File: config.mk
export PLATFORM = ihp-sg13g2
export DESIGN_NAME = matmul_result_reader_flat
export DESIGN_NICKNAME = d
export VERILOG_FILES = /design/src/rtl/mm_pkg.sv /design/src/rtl/matmul_result_reader_if.sv /design/src/rtl/matmul_result_reader_timer.sv /design/src/rtl/matmul_result_reader.sv /design/src/flat_wrapper.sv
export SDC_FILE = /design/constraint.sdc
export NUM_CORES = 1
export LEC_CHECK = 0
export ABC_CLOCK_PERIOD_IN_PS = 2930
export BUFFER_PORTS_ARGS = -buffer_cell sg13g2_buf_2
export CORE_MARGIN = 35
export CORE_UTILIZATION = 45
export DETAILED_ROUTE_END_ITERATION = 16
export GPL_TIMING_DRIVEN = 0
export HOLD_SLACK_MARGIN = 0.02
export PLACE_DENSITY = 0.78
export SYNTH_ARGS = -nofsm -noshare
export SYNTH_HDL_FRONTEND = slang
export SYNTH_HIERARCHICAL = 1
export SYNTH_SLANG_ARGS = --single-unit
File: constraint.sdc
create_clock -name clk -period 2.93 [get_ports clk]
set_clock_uncertainty 0.15 [all_clocks]
set_input_delay 0.4395 -clock clk [delete_from_list [all_inputs] [get_ports clk]]
set_output_delay 0.4395 -clock clk [all_outputs]
set_load 0.05 [all_outputs]
File: src/rtl/mm_pkg.sv
// Shared types and helpers for the matmul result reader.
// Holds the FSM encoding, the result element type and index sizing.
package mm_pkg;

  typedef enum logic [1:0] {
    IDLE,
    WAIT,
    STREAM
  } state_t;

  localparam int BW_DEF = 8;

  typedef logic [2*BW_DEF-1:0] res_t;

  function automatic int idx_w(int n);
    return (n * n > 1) ? $clog2(n * n) : 1;
  endfunction

endpackage

File: src/rtl/matmul_result_reader_if.sv
// Valid/ready stream carrying one result element per transfer.
// The reader drives the master side; the consumer is the slave.
interface matmul_result_reader_if #(
  parameter int DW = 16,
  parameter int IW = 4
);

  logic          out_valid;
  logic          out_ready;
  logic [DW-1:0] out_data;
  logic [IW-1:0] out_idx;
  logic          out_last;

  modport master (
    output out_valid,
    output out_data,
    output out_idx,
    output out_last,
    input  out_ready
  );

  modport slave (
    input  out_valid,
    input  out_data,
    input  out_idx,
    input  out_last,
    output out_ready
  );

endinterface

File: src/rtl/matmul_result_reader_timer.sv
// Pipeline latency timer: loads LATENCY-1, counts down to zero.
// The zero flag marks the cycle before results are captured.
module latency_timer #(
  parameter int LATENCY = 7
) (
  input  logic clk,
  input  logic rst_n,
  input  logic i_load,
  output logic o_zero
);

  localparam int CW =
    (LATENCY > 1) ? $clog2(LATENCY) : 1;
  localparam logic [CW-1:0] LOAD_V =
    CW'(LATENCY - 1);

  logic [CW-1:0] r_cnt;

  always_ff @(posedge clk or negedge rst_n) begin
    if (!rst_n) begin
      r_cnt <= '0;
    end else if (i_load) begin
      r_cnt <= LOAD_V;
    end else if (r_cnt != '0) begin
      r_cnt <= r_cnt - CW'(1);
    end
  end

  assign o_zero = (r_cnt == '0);

endmodule

File: src/rtl/matmul_result_reader.sv
// Snapshots the multiplier result array after a fixed latency
// and streams the elements out in row-major order.
module matmul_result_reader
  import mm_pkg::*;
#(
  parameter int N        = 3,
  parameter int BitWidth = 8,
  parameter int LATENCY  = 2 * N + 1,
  parameter int IDX_W    = idx_w(N)
) (
  input  logic                        clk,
  input  logic                        reset_n,
  input  logic                        start,
  input  logic [N*N*2*BitWidth-1:0]   res_in,
  output logic                        busy,
  matmul_result_reader_if.master      o_s
);

  localparam int RW = 2 * BitWidth;
  localparam int NE = N * N;
  localparam logic [IDX_W-1:0] LAST =
    IDX_W'(NE - 1);

  state_t            r_state;
  logic [RW-1:0]     r_buf [NE];
  logic [IDX_W-1:0]  r_idx;
  logic              r_valid;
  logic [RW-1:0]     r_data;
  logic              r_last;

  logic              w_xfer;
  logic              w_end;
  logic              w_load;
  logic              w_zero;
  logic [IDX_W-1:0]  w_idx_nxt;

  assign w_xfer    = r_valid & o_s.out_ready;
  assign w_end     = w_xfer & (r_idx == LAST);
  assign w_load    = start &
                     ((r_state == IDLE) | w_end);
  assign w_idx_nxt = r_idx + IDX_W'(1);

  latency_timer #(
    .LATENCY (LATENCY)
  ) u_tmr (
    .clk    (clk),
    .rst_n  (reset_n),
    .i_load (w_load),
    .o_zero (w_zero)
  );

  always_ff @(posedge clk or negedge reset_n) begin
    if (!reset_n) begin
      r_state <= IDLE;
      r_idx   <= '0;
      r_valid <= 1'b0;
      r_data  <= '0;
      r_last  <= 1'b0;
      for (int k = 0; k < NE; k++) begin
        r_buf[k] <= '0;
      end
    end else begin
      unique case (1'b1)
        (r_state == IDLE): begin
          if (start) r_state <= WAIT;
        end
        (r_state == WAIT): begin
          if (w_zero) begin
            for (int k = 0; k < NE; k++) begin
              r_buf[k] <= res_in[k*RW +: RW];
            end
            r_idx   <= '0;
            r_valid <= 1'b1;
            r_data  <= res_in[RW-1:0];
            r_last  <= (NE == 1);
            r_state <= STREAM;
          end
        end
        (r_state == STREAM): begin
          if (w_end) begin
            r_valid <= 1'b0;
            r_idx   <= '0;
            r_data  <= '0;
            r_last  <= 1'b0;
            r_state <= start ? WAIT : IDLE;
          end else if (w_xfer) begin
            r_idx   <= w_idx_nxt;
            r_data  <= r_buf[w_idx_nxt];
            r_last  <= (w_idx_nxt == LAST);
          end
        end
        default: r_state <= IDLE;
      endcase
    end
  end

  assign busy          = (r_state != IDLE);
  assign o_s.out_valid = r_valid;
  assign o_s.out_data  = r_data;
  assign o_s.out_idx   = r_idx;
  assign o_s.out_last  = r_last;

endmodule
File: src/flat_wrapper.sv
// flat-port wrapper written by rule: the top's interface ports become plain ports
module matmul_result_reader_flat import mm_pkg::*;
#(
  parameter int N        = 3,
  parameter int BitWidth = 8,
  parameter int LATENCY  = 2 * N + 1,
  parameter int IDX_W    = idx_w(N)
)
  (clk, reset_n, start, res_in, busy, o_s_out_valid, o_s_out_data, o_s_out_idx, o_s_out_last, o_s_out_ready);
  matmul_result_reader_if o_s_i ();
  input  logic clk;
  input  logic reset_n;
  input  logic start;
  input  logic [N*N*2*BitWidth-1:0] res_in;
  output logic busy;
  output wire logic [$bits(o_s_i.out_valid)-1:0] o_s_out_valid;
  output wire logic [$bits(o_s_i.out_data)-1:0] o_s_out_data;
  output wire logic [$bits(o_s_i.out_idx)-1:0] o_s_out_idx;
  output wire logic [$bits(o_s_i.out_last)-1:0] o_s_out_last;
  input wire logic [$bits(o_s_i.out_ready)-1:0] o_s_out_ready;
  assign o_s_out_valid = o_s_i.out_valid;
  assign o_s_out_data = o_s_i.out_data;
  assign o_s_out_idx = o_s_i.out_idx;
  assign o_s_out_last = o_s_i.out_last;
  assign o_s_i.out_ready = o_s_out_ready;
  matmul_result_reader #(.N(N), .BitWidth(BitWidth), .LATENCY(LATENCY), .IDX_W(IDX_W)) u_core (.clk(clk), .reset_n(reset_n), .start(start), .res_in(res_in), .busy(busy), .o_s(o_s_i));
endmodule
# Yosys cells after proc, flatten, opt, wreduce, memory -nomap -nowiden
# Cells that the tools add are included.
# Widths: inputs -> output; s select.
# word_totals
ff_bits	171
inputBits	148
output_inout_bits	23
# op_classes
n_addsub	2
magnitude_cmp	1
eq_ne	8
n_mux	25
bitwise	5
reduce_logical	10
# ops
cell	n
$mux 16	5
$bmux 16 s4	1
$pmux 16 s2	1
$mux 4	3
$reduce_and 3->1	3
$eq 4x4->1 const B	2
$pmux 4 s2	1
$mux 1	6
$mux 2	3
$mux 3	2
$pmux 2 s3	1
$reduce_bool 2->1	3
$ge 5x5->1 const B	1
$not 4->5	1
$add 4x1->4 const B	1
$ne 2x2->1 const B	2
$pmux 1 s2	2
$and 1x1->1	3
$logic_not 3->1	1
$ne 3x1->1 const B	1
$reduce_bool 3->1	1
$sub 3x1->3 const B	1
$eq 2x1->1 const B	1
$eq 2x2->1 const B	1
other kinds (4)	4

# Logic depth before layout (Yosys ltp)
# Gate-level depths: netlist of the first run.
# depth
depth_word	8
mapped_depth	8
ltp_nobuf	5

# Cells and area by module
# The synthesis of the first run kept the hierarchy.
# by_module_without_submodules
module	instances	cells_per_inst	area_each_um2	seq_area_each_um2
matmul_result_reader	1	637	14454.0	8230.1
latency_timer	1	11	217.7	147.0

# Worst setup path after synthesis of the first run
# No wires, ideal clock.
# synth_path
path_kind	register -> register
from	register u_core.r_idx[0], in the netlist u_core/o_s.out_idx[0]
to	register u_core.r_data[10], in the netlist u_core/o_s.out_data[10]
setup_ps	139
arrival_time_ps	1162
t_required_ps	2641
slack_ps	1480
stages_incl_launch_ff	7
path_buffers	2
cell_sequence	dfrbpq_1 > buf_8 > nand3_1 > nor3_2 > buf_2 > a221oi_1 > a221oi_1
# synth_via
elab_chain_cells	8
elab_cells_between_ends	12
cone_classes	1 x add/sub; 2 x eq/ne; 6 x mux; 2 x bitwise; 1 x reduce/logical
# synth_rtl
element	line_no	source
from (decl)	matmul_result_reader.sv:26	logic [IDX_W-1:0] r_idx;
from (signal assigned)	matmul_result_reader.sv:87	r_idx <= w_idx_nxt;
$add 4x1->4	matmul_result_reader.sv:41	assign w_idx_nxt = r_idx + IDX_W'(1);
$not 4->5 (implied by the code)	matmul_result_reader.sv:88	r_data <= r_buf[w_idx_nxt];
$bmux 16 s4	matmul_result_reader.sv:88	
$mux 16 (implied by the code) (2 in series)	matmul_result_reader.sv:88	
$mux 16	matmul_result_reader.sv:86	end else if (w_xfer) begin
$mux 16	matmul_result_reader.sv:80	if (w_end) begin
$pmux 16 s2	matmul_result_reader.sv:63	unique case (1'b1)
to (signal assigned)	matmul_result_reader.sv:74	r_data <= res_in[RW-1:0];
to (signal assigned)	matmul_result_reader.sv:88	
to (decl)	matmul_result_reader.sv:28	logic [RW-1:0] r_data;
# Several ways; a longest one is shown, not always the timed one. The select of a mux whose other input is x is not followed.
# A chain may end at the register's enable or synchronous reset.

# Worst setup path after layout of the first run
# layout_path
from	register u_core.u_tmr.r_cnt[0]
to	register u_core/r_buf[66] (netlist name)
# layout_via
elab_chain_cells	2
# layout_rtl
element	line_no	source
from (decl)	matmul_result_reader_timer.sv:17	logic [CW-1:0] r_cnt;
from (signal assigned)	matmul_result_reader_timer.sv:25	r_cnt <= r_cnt - CW'(1);
$logic_not 3->1	matmul_result_reader_timer.sv:29	assign o_zero = (r_cnt == '0);
named net u_core.w_zero	matmul_result_reader.sv:34	logic w_zero;
$reduce_and 2->1 (no line)	n/a	
to (signal, indexed assignment)	matmul_result_reader.sv:70	r_buf[k] <= res_in[k*RW +: RW];
to (decl)	matmul_result_reader.sv:25	logic [RW-1:0] r_buf [NE];
# The timed path passes the listed nets, and every way through them passes these cells.

==> results of run 1 <==
critical path, cell delays in order, from the launching register on:
cell      delay [ns]
dfrbpq_1        0.22
nor3_1          0.07
buf_2           0.09
buf_1           0.15
nand3b_1        0.08
buf_1           0.13
buf_2           0.15
buf_1           0.26
buf_1           0.22
buf_1           0.29
mux2_1          0.23
layout make-up:
class,instances,area (µm²),share of cell area (%)
Clock buffer,49,1500,8.19
Sequential cell,171,8380,45.6
Multi-Input combinational cell,391,5640,30.7
Timing Repair Buffer,250,2120,11.6
Clock inverter,11,59.9,0.326
Inverter,28,152,0.830
Buffer,58,503,2.74
how the worst max path moves through the flow:
stage	from	to	cells after the start
2_1_floorplan	u_core/o_s.out_idx[0]	u_core/o_s.out_data[10]	6
3_3_place_gp	reset_n	u_core/r_buf[8]	1
3_5_place_dp	u_core/u_tmr/r_cnt[0]	u_core/r_buf[69]	10
4_1_cts	u_core/u_tmr/r_cnt[0]	u_core/r_buf[71]	10
5_1_grt	u_core/u_tmr/r_cnt[0]	u_core/r_buf[65]	10
6_report	u_core/u_tmr/r_cnt[0]	u_core/r_buf[66]	10
through the flow:
step / setup slack (ns) / std cells / area, µm²
CTS: 0.819 / 958 / 18400
finish: 0.770 / 958 / 18400
global placement: 0.00774 / 818 / 16200
global route: 0.674 / 958 / 18400
floorplan: 1.48 / 648 / 14700
detailed placement: 0.844 / 898 / 16800
power by group:
group          internal (W)  switching (W)
clock network       0.00163       0.000772
logic               0.00138        0.00131
registers           0.00475       0.000447
total               0.00777        0.00253
layer usage:
metal	global-route usage, %	vias to the layer above	share of wire (%)
Metal5	0	-	0.11
Metal4	0.469	8	5.9
Metal3	13.7	280	45
Metal2	20.2	3072	49
Metal1	-	3187	-
placed cells by master, fill, tap and decap left out, types with 10 or more instances in the layout:
| cell type | instances |
|---|---|
| a21o_1 | 17 |
| a221oi_1 | 60 |
| a22oi_1 | 34 |
| buf_1 | 117 |
| buf_16 | 16 |
| buf_2 | 188 |
| buf_8 | 36 |
| dfrbpq_1 | 171 |
| inv_1 | 39 |
| mux2_1 | 177 |
| nand2_1 | 10 |
| nand3_1 | 14 |
| nor2b_1 | 19 |
| o21ai_1 | 21 |
cell families after synthesis:
logic type | after synthesis | share of synthesized area (%)
DFF | 171 | 57.1
and+or+nand+nor | 74 | 4.76
muxes | 177 | 21.9
AOI/OAI and AO/OA | 138 | 11.6
buffers and inverters | 86 | 4.46
xor gates and xnor gates | 2 | 0.198
sequential cells by signal, indices dropped and copies added (netlist names):
register and count:
u_core/u_tmr/r_cnt 3, u_core/o_s.out_last 1, u_core/o_s.out_valid 1, u_core/r_buf 144, u_core/r_state 2, u_core/o_s.out_data 16
u_core/o_s.out_idx 4
==> impl_results.md, run 1 <==
* Top cell type's share of synthesized area at 57.1%
* Crit start category: register
* CP arrival at 2.26 ns
* Post-CTS sizing at 0
* DP HPWL at 33000 µm
* Via-per-instance ratio at 6.83
* Syn Inst Count at between 600 and 700
* Min cycle time layout at 2.16 ns
* Final period util at 73.7%
* N_taps at 0
* Synth Warn # at 5
* # fillers at 1597
* Root buffer cell: buf_8
* # clock sinks at ~170
* Fmax at 463 MHz
* # nets final at ~1100
* Status: finished with violations
* Worst path required time at ~3.0 ns
* Reg2reg setup slack at 0.77 ns
* Synth area leaders: dfrbpq_1, mux2_1, a221oi_1
* Synth cell types at 25
* Post-CTS setup buffers at 0
* Total power at 0.0103 W
* Metal4 wire length at 2400 µm
* DR vias at 6547
* R2R Path End: u_core/r_buf[66]
* Ys flop type: dfrbpq_1
* Hold Path Class: input pin to register
* Yosys reg bits at 171
* WL final at between 40000 and 50000 µm
* RSZ-0062 raised after global routing: false
* Total overflow reported by the global router at 0
* Proportion of layout cells with a drive suffix above 1 at 25.2%
* Die W at 251 µm
* Initial Util at 45.8%
* Crit-path max FO at 8
* P&R area growth vs syn at 25.1%
* Final Hold Vio Count at 0
* Worst R2R Path Depth at 10
* Drt wl/cell at approximately 42 µm
* Final design utilization at 57.3%
* Initial antenna violation count at 0
* Number of max-cap violations at 0
* Rows at 47
* Setup_tns at 0 ns
* Leakage power at 1010 nW
* Chip Height at approximately 250 µm
* Worst-margin pin slew at 0.320 ns
* Num CTS Buffers at 49
* Post-route ant nets at 0
* Syn Area/Cell at about 23 µm²
* CTS tree: done
* Top post-synthesis cells by count: mux2_1, dfrbpq_1, a221oi_1, buf_1, a22oi_1
* Hold WS at 0.109 ns
* CORE AREA at 32100 µm²
* Metal2 WL at 20000 µm
* Endpoint of the worst hold path: u_core/r_buf[60]
* IO Port Bufs at 170
* Register area share after synthesis at between 50% and 60%
* Largest net degree at the start of global routing at 17
* Hold Startpoint: res_in[92]
* Count leader, synth: mux2_1
* Type of the worst setup path: register to register
* Post-CTS Hold Fix Bufs at 0
* P per Cell Area at 561 nW/µm²
* Crit. End Element: register
* Maximum vdd ir drop at about 6.2 mV
* Setup violations, final at 0
* First-pass GRT wire length at 56600 µm
* Worst hold stages at 2
* H-tree depth at 5
* Clk buf depth at 3
* Fin. max-slew vios at 0
* Clk Latency, worst-skew pair at 0.37 ns
* Net Count, Synth at 796
* Worst-path clk slew at 0.03 ns
* Antenna Cells at 0
* Residual DRC count at 0
* I/O Pins at 171
* Post-Syn Area at approximately 15000 µm²
* Drt pass-1 iters at 5
* 1st-iter DRT viols at 517
* Final GP Congestion at around 0.55
* Max_slew headroom at 87.2%
* Most area-hungry cell type in the Yosys netlist: dfrbpq_1
* Max-fanout violation count at 1
* WL Metal3 at around 18000 µm
* Overall Global Routing Usage at 8.43%
* Die Area at around 63000 µm²
* Vias in the first global route at ~6800
* Reg2reg start: u_core/u_tmr/r_cnt[0]
* Failing checks: fanout limit
No activity file was read; power rests on OpenSTA's default activity.
==> run 2: changes to the inputs <==
Settings changed: ABC_CLOCK_PERIOD_IN_PS 2930 to 2000.
Clock period 2.93 ns to 2 ns, I/O delays scaled along.
==> run 2 against run 1 <==
Compared with the run above:
- the run still ends with fanout limit unresolved
- routed wire length is 12% higher
- setup slack lost 0.69 ns
- largest cell class unchanged
- die area unchanged
- via count is 14% higher
- sequential cell count did not move
- critical path type unchanged
- total power up 50%
- largest power group unchanged
- combinational power rose by 58%
- register-to-register slack worse by 0.69 ns
- global-route usage grew 1.1 points
- final area grew 13%
==> impl_results.md, run 2 (synthesis gave the netlist of run 1 again) <==
* Drt pass-1 iters at 5 (unchanged)
* Crit-path max FO at 8 (unchanged)
* Hold Path Class: input pin to register
* Worst R2R Path Depth at 10 (unchanged)
* Worst-path clk slew at 0.02 ns (about the same)
* Setup slack at placement at -0.0863 ns (-0.930 ns)
* Setup violations, final at 0 (unchanged)
* Max FFs per register at 144 (unchanged)
* Clk buf depth at 3 (unchanged)
* Sw power at 0.00392 W (+55%)
* Die W at 251 µm (unchanged)
* Crit start category: register
* Reg2reg start: u_core/u_tmr/r_cnt[0]
* Type of the worst setup path: register to register
* CTS tree: done
* N_taps at 0 (unchanged)
* H-tree depth at 5 (unchanged)
* Largest net degree at the start of global routing at 17 (unchanged)
* Worst-margin pin slew at 0.322 ns (+0.00138 ns)
* CP max-delay cell: dfrbpq_1
* Largest Register: u_core/r_buf
* Bufs and invs on worst path at 7 (unchanged)
* Proportion of layout cells with a drive suffix above 1 at 23.2% (-1.9 points)
* Max-fanout violation count at 1 (unchanged)
* Initial antenna violation count at 0 (unchanged)
* Max_slew headroom at 87.2% (about the same)
* Final period util at 95.9% (+22 points)
* Leakage power at 925 nW (-8.2%)
* Post-route ant nets at 0 (unchanged)
* Critical Path Most Common Cell: buf_2
* Commonest cells after routing, fill and taps aside: buf_2, mux2_1, dfrbpq_1
* Instance count on the critical path at 10 (unchanged)
* Post-CTS setup buffers at 0 (unchanged)
* Drt wl/cell at 41.4 µm (-2.4%)
* Via-per-instance ratio at 6.79 (-0.69%)
* Fin. max-slew vios at 0 (unchanged)
* Failing checks: fanout limit
* Total power at 0.0155 W (+50%)
* Worst path required time at 2.10 ns (-0.93 ns)
* CP arrival at 2.02 ns (-0.24 ns)
* # nets final at 1242 (+13%)
* Chip Height at 251 µm (unchanged)
* Worst hold stages at 4 (+2)
* Crit. End Element: register
* Num CTS Buffers at 49 (unchanged)
* IO Port Bufs at 170 (unchanged)
* Internal power at 0.0115 W (+49%)
* I/O Pins at 171 (unchanged)
* Root buffer cell: buf_8
* Final setup margin at 0.0827 ns (-0.687 ns)
* Rows at 47 (unchanged)
* Antenna Cells at 0 (unchanged)
* RSZ-0062 raised after global routing: false
* Die Area at 62800 µm² (unchanged)
* Final GP Congestion at 0.546 (unchanged)
* Vias in the first global route at 7633 (+12%)
* DR vias at 7486 (+14%)
* Final Hold Vio Count at 0 (unchanged)
* DP HPWL at 33000 µm (unchanged)
* Total overflow reported by the global router at 0 (unchanged)
* Number of max-cap violations at 0 (unchanged)
* R2R Path End: u_core/r_buf[64]
* Seq pwr share at 49.5% (-1.0 points)
* First-pass GRT wire length at 64200 µm (+13%)
* WL final at 45700 µm (+12%)
* CP delay by family, top: buffers and inverters
* P&R area growth vs syn at 41.4%
* Commonest non-fill, non-tap cell in the layout: buf_2
* Clock power share at 23.0% (-0.3 points)
* Residual DRC count at 0 (unchanged)
* Maximum vdd ir drop at 9.02 mV (+46%)
* Critical path origin: u_core/u_tmr/r_cnt[0]
* Clk Latency, worst-skew pair at 0.38 ns (about the same)
* Logic pwr share at 27.4% (+1.3 points)
* Reg2reg setup slack at 0.08 ns (-0.69 ns)
* 1st-iter DRT viols at 641 (+24%)
* Fmax at 522 MHz (+13%)
* CORE AREA at 32100 µm² (unchanged)
* Overall Global Routing Usage at 9.48% (+1.1 points)
* Min cycle time layout at 1.92 ns (-0.243 ns)
* Crit path largest cell delay at 0.21 ns (-0.08 ns)
* Switching Fraction at 25.3% (+0.78 points)
* Setup crit end: u_core/r_buf[64]
* Status: finished with violations
* Initial Util at 45.8% (unchanged)
* # clock sinks at 171 (unchanged)
* Crit path cell chain: nor3_1 > buf_2 > buf_2 > nand3b_1 > buf_1 > buf_2 > buf_2 > buf_1 > buf_2 > mux2_1
* P per Cell Area at 745 nW/µm² (+33%)
run 2: worst min path at each step:
| stage | from | end | slack, ns |
|---|---|---|---|
| 6_report | o_s_out_ready | u_core/o_s.out_valid | 0.09 |
| 2_1_floorplan | u_core/u_tmr/r_cnt[0] | u_core/u_tmr/r_cnt[0] | 0.13 |
| 3_5_place_dp | u_core/o_s.out_data[8] | u_core/o_s.out_data[8] | 0.15 |
| 3_3_place_gp | u_core/o_s.out_data[13] | u_core/o_s.out_data[13] | 0.14 |
| 5_1_grt | o_s_out_ready | u_core/o_s.out_valid | 0.09 |
| 4_1_cts | o_s_out_ready | u_core/o_s.out_valid | 0.06 |
run 2: metrics by stage:
stage | util (%) | area [µm²] | hold slack (ns) | setup TNS (ns) | cells
floorplan | - | 14700 | 0.130 | 0 | 648
global placement | 50.6 | 16200 | 0.139 | -121.84 | 818
detailed placement | 52.4 | 16800 | 0.145 | -0.997 | 898
CTS | 64.7 | 20700 | 0.0649 | 0 | 1103
global route | 64.7 | 20800 | 0.0902 | 0 | 1103
finish | 64.7 | 20800 | 0.0857 | 0 | 1103
run 2: per-layer routing:
layer / global-route usage [%] / vias up / wire, µm
Metal2: 24.1 / 3560 / 22700
Metal4: 1.03 / 4 / 3970
Metal1: - / 3472 / -
Metal3: 14.0 / 450 / 19000
Metal5: 0 / - / 3
run 2: tightest hold or removal path, delay by kind of cell:
| family | cells | cell delay [ns] |
|---|---|---|
| AOI/OAI and AO/OA | 1 | 0.06 |
| and+or+nand+nor | 2 | 0.12 |
| buffers and inverters | 1 | 0.06 |
run 2: layout make-up:
type                            count  area (µm²)
Inverter                           28         152
Sequential cell                   171        8380
Clock buffer                       49        1500
Clock inverter                     11        59.9
Buffer                             58         503
Multi-Input combinational cell    391        5640
Timing Repair Buffer              395        4520
Fill cell                        1372       11300
run 2: repair_timing:
action | in CTS | in global routing
gates resized for setup | 6 | 9
hold buffers | 145 | 0
pin swaps | 0 | 1
endpoints found under the hold margin | 146 | 0
endpoints found under the setup margin | 45 | 100
run 2: power groups by stage:
stage | combinational [W] | clock (W) | sequential, W
6_report | 0.00424 | 0.00356 | 0.00766
2_1_floorplan | 0.00247 | 0 | 0.00768
5_1_grt | 0.00450 | 0.00370 | 0.00777
3_5_place_dp | 0.00387 | 0 | 0.00764
3_3_place_gp | 0.00367 | 0 | 0.00761
4_1_cts | 0.00410 | 0.00352 | 0.00761
==> run 3: changes to the inputs <==
Settings changed: ABC_CLOCK_PERIOD_IN_PS 2000 to 2150.
Clock period 2 ns to 2.15 ns, I/O delays scaled along.
==> run 3 against run 2 <==
Compared with the run above:
- the run still ends with fanout limit unresolved
- routed wire length decreased by 0.44%
- sequential share of layout area grew 0.067 points
- maximum frequency decreased by 7.2%
- clock power fell by 6.5%
- count of clock-buffer cells in the layout did not move
- combinational power is 7.5% lower
- final area fell by 0.17%
- total power shrank 7.1%
- sequential power shrank 7.0%
- critical endpoint is now u_core/r_buf[16]
- sequential cell count did not move
- global-route usage down 0.058 points
- largest power group unchanged
==> impl_results.md, run 3 (synthesis gave the netlist of run 1 again) <==
* Fin. max-slew vios at 0 (unchanged)
* Post-route ant nets at 0 (unchanged)
* Vias in the first global route at 7634 (+0.013%)
* Final GP Congestion at 0.546 (unchanged)
* Crit-path max FO at 8 (unchanged)
* Worst-margin pin slew at 0.349 ns (+0.0277 ns)
* Worst hold stages at 4 (unchanged)
* CORE AREA at 32100 µm² (unchanged)
* Worst path required time at 2.25 ns (+0.15 ns)
* Reg2reg start: u_core/u_tmr/r_cnt[0]
* # clock sinks at 171 (unchanged)
* Overall Global Routing Usage at 9.42% (-0.058 points)
* Initial antenna violation count at 0 (unchanged)
* Drt pass-1 iters at 5 (unchanged)
* Hold Startpoint: start
* Final design utilization at 64.6% (-0.11 points)
* CP max-delay cell: buf_1
* Largest Register: u_core/r_buf
* Chip Height at 251 µm (unchanged)
* CP arrival at 2.17 ns (+0.15 ns)
* Fmax at 484 MHz (-7.2%)
* Via-per-instance ratio at 6.78 (-0.14%)
* Crit path cell chain: nor3_1 > buf_2 > buf_1 > nand3b_1 > buf_1 > buf_2 > buf_1 > buf_1 > buf_1 > mux2_1
* Worst-path clk slew at 0.03 ns (about the same)
* First-pass GRT wire length at 63700 µm (-0.79%)
* Worst R2R Path Depth at 10 (unchanged)
* Critical Path Most Common Cell: buf_1
* DP HPWL at 33000 µm (unchanged)
* # nets final at 1241 (-0.081%)
* Final period util at 96.1% (+0.21 points)
* I/O Pins at 171 (unchanged)
* 1st-iter DRT viols at 622 (-3.0%)
* Hold Path Class: input pin to register
* Die W at 251 µm (unchanged)
* CTS tree: done
* WL final at 45500 µm (-0.44%)
* Failing checks: fanout limit
* Bufs and invs on worst path at 7 (unchanged)
* H-tree depth at 5 (unchanged)
* Type of the worst setup path: register to register
* Initial Util at 45.8% (unchanged)
* Antenna Cells at 0 (unchanged)
* Num CTS Buffers at 49 (unchanged)
* Max_slew headroom at 86.1% (-1.1 points)
* Setup violations, final at 0 (unchanged)
* Clk Latency, worst-skew pair at 0.38 ns (about the same)
* # fillers at 1384 (+0.87%)
* Commonest cells after routing, fill and taps aside: buf_2, mux2_1, dfrbpq_1
* Leakage power at 924 nW (about the same)
* Drt wl/cell at 41.3 µm (-0.35%)
* Max-fanout violation count at 1 (unchanged)
* Status: finished with violations
* Root buffer cell: buf_8
* Commonest non-fill, non-tap cell in the layout: buf_2
* Maximum vdd ir drop at 8.57 mV (-5.0%)
* Number of max-cap violations at 0 (unchanged)
* N_taps at 0 (unchanged)
* Clk buf depth at 3 (unchanged)
* P per Cell Area at 693 nW/µm² (-6.9%)
* Final Hold Vio Count at 0 (unchanged)
* Min cycle time layout at 2.07 ns (+0.148 ns)
* Largest net degree at the start of global routing at 17 (unchanged)
* Crit. End Element: register
* Crit path largest cell delay at 0.31 ns (+0.10 ns)
* Hold WS at 0.0569 ns (-0.0288 ns)
* P&R area growth vs syn at 41.2%
* Residual DRC count at 0 (unchanged)
* Crit start category: register
* Max FFs per register at 144 (unchanged)
* Endpoint of the worst hold path: u_core/r_state[0]
* DR vias at 7469 (-0.23%)
* R2R Path End: u_core/r_buf[16]
* Die Area at 62800 µm² (unchanged)
* Reg2reg setup slack at 0.08 ns (about the same)
* CP delay by family, top: buffers and inverters
* Setup slack at placement at 0.0637 ns (+0.150 ns)
* IO Port Bufs at 170 (unchanged)
* Proportion of layout cells with a drive suffix above 1 at 22.3% (-0.89 points)
* Final setup margin at 0.0843 ns (+0.00161 ns)
* RSZ-0062 raised after global routing: false
* Total overflow reported by the global router at 0 (unchanged)
* Rows at 47 (unchanged)
-- run 3: cell count changes in the layout (fill, tap and decap cells not counted), sizes merged --
| cell | delta |
|---|---|
| dlygate4sd3 | -1 |
-- run 3: final cells by class --
cell class              instances  area (µm²)  area share (%)
clock inverters                11        59.9           0.289
multi-input cells             391        5640            27.2
flip-flops and latches        171        8380            40.4
inverters                      28         152           0.736
clock buffers                  49        1500            7.26
repair buffers                394        4480            21.6
plain buffers                  58         503            2.43
-- run 3: worst min-delay path, stage by stage --
cell,delay [ns]
buf_2,0.06
inv_1,0.04
a21o_1,0.07
o21ai_1,0.05
-- run 3: worst max-delay path by stage --
stage,start,to,slack [ns],cells after the start
6_report,u_core/u_tmr/r_cnt[0],u_core/r_buf[16],0.08,10
3_3_place_gp,reset_n,u_core/r_buf[8],-0.66,1
5_1_grt,u_core/u_tmr/r_cnt[0],u_core/r_buf[17],0.02,10
4_1_cts,u_core/u_tmr/r_cnt[0],u_core/r_buf[71],0.04,10
3_5_place_dp,u_core/u_tmr/r_cnt[0],u_core/r_buf[69],0.06,10
2_1_floorplan,u_core/o_s.out_idx[0],u_core/o_s.out_data[10],0.70,6
-- run 3: power breakdown --
part           switching [W]  internal [W]  total, W
combinational        0.00189       0.00203   0.00392
sequential          0.000644       0.00648   0.00712
clock                0.00110       0.00222   0.00333
-- run 3: layer usage --
metal	track usage, %	part of all wire, %	vias to the layer above	wire [µm]
Metal1	-	-	3479	-
Metal4	0.979	8.0	6	3620
Metal5	0	0.048	-	22
Metal2	23.8	50	3556	22600
Metal3	14.0	42	428	19200
-- run 3: timing repair --
action                     4_1_cts  5_1_grt
setup endpoints to repair        0       25
resized for setup                0        5
hold buffers                   143        1
setup buffers                    0        0
hold endpoints to repair       143        1
-- run 3: through the flow --
stage	setup TNS, ns	cells	total power, W	cell area (µm²)
final	0	1102	0.0144	20700
after global placement	-100.04	818	0.0105	16200
after detailed placement	0	898	0.0107	16800
after CTS	0	1101	0.0142	20700
after floorplan	0	648	0.00944	14700
after global routing	0	1102	0.0148	20700
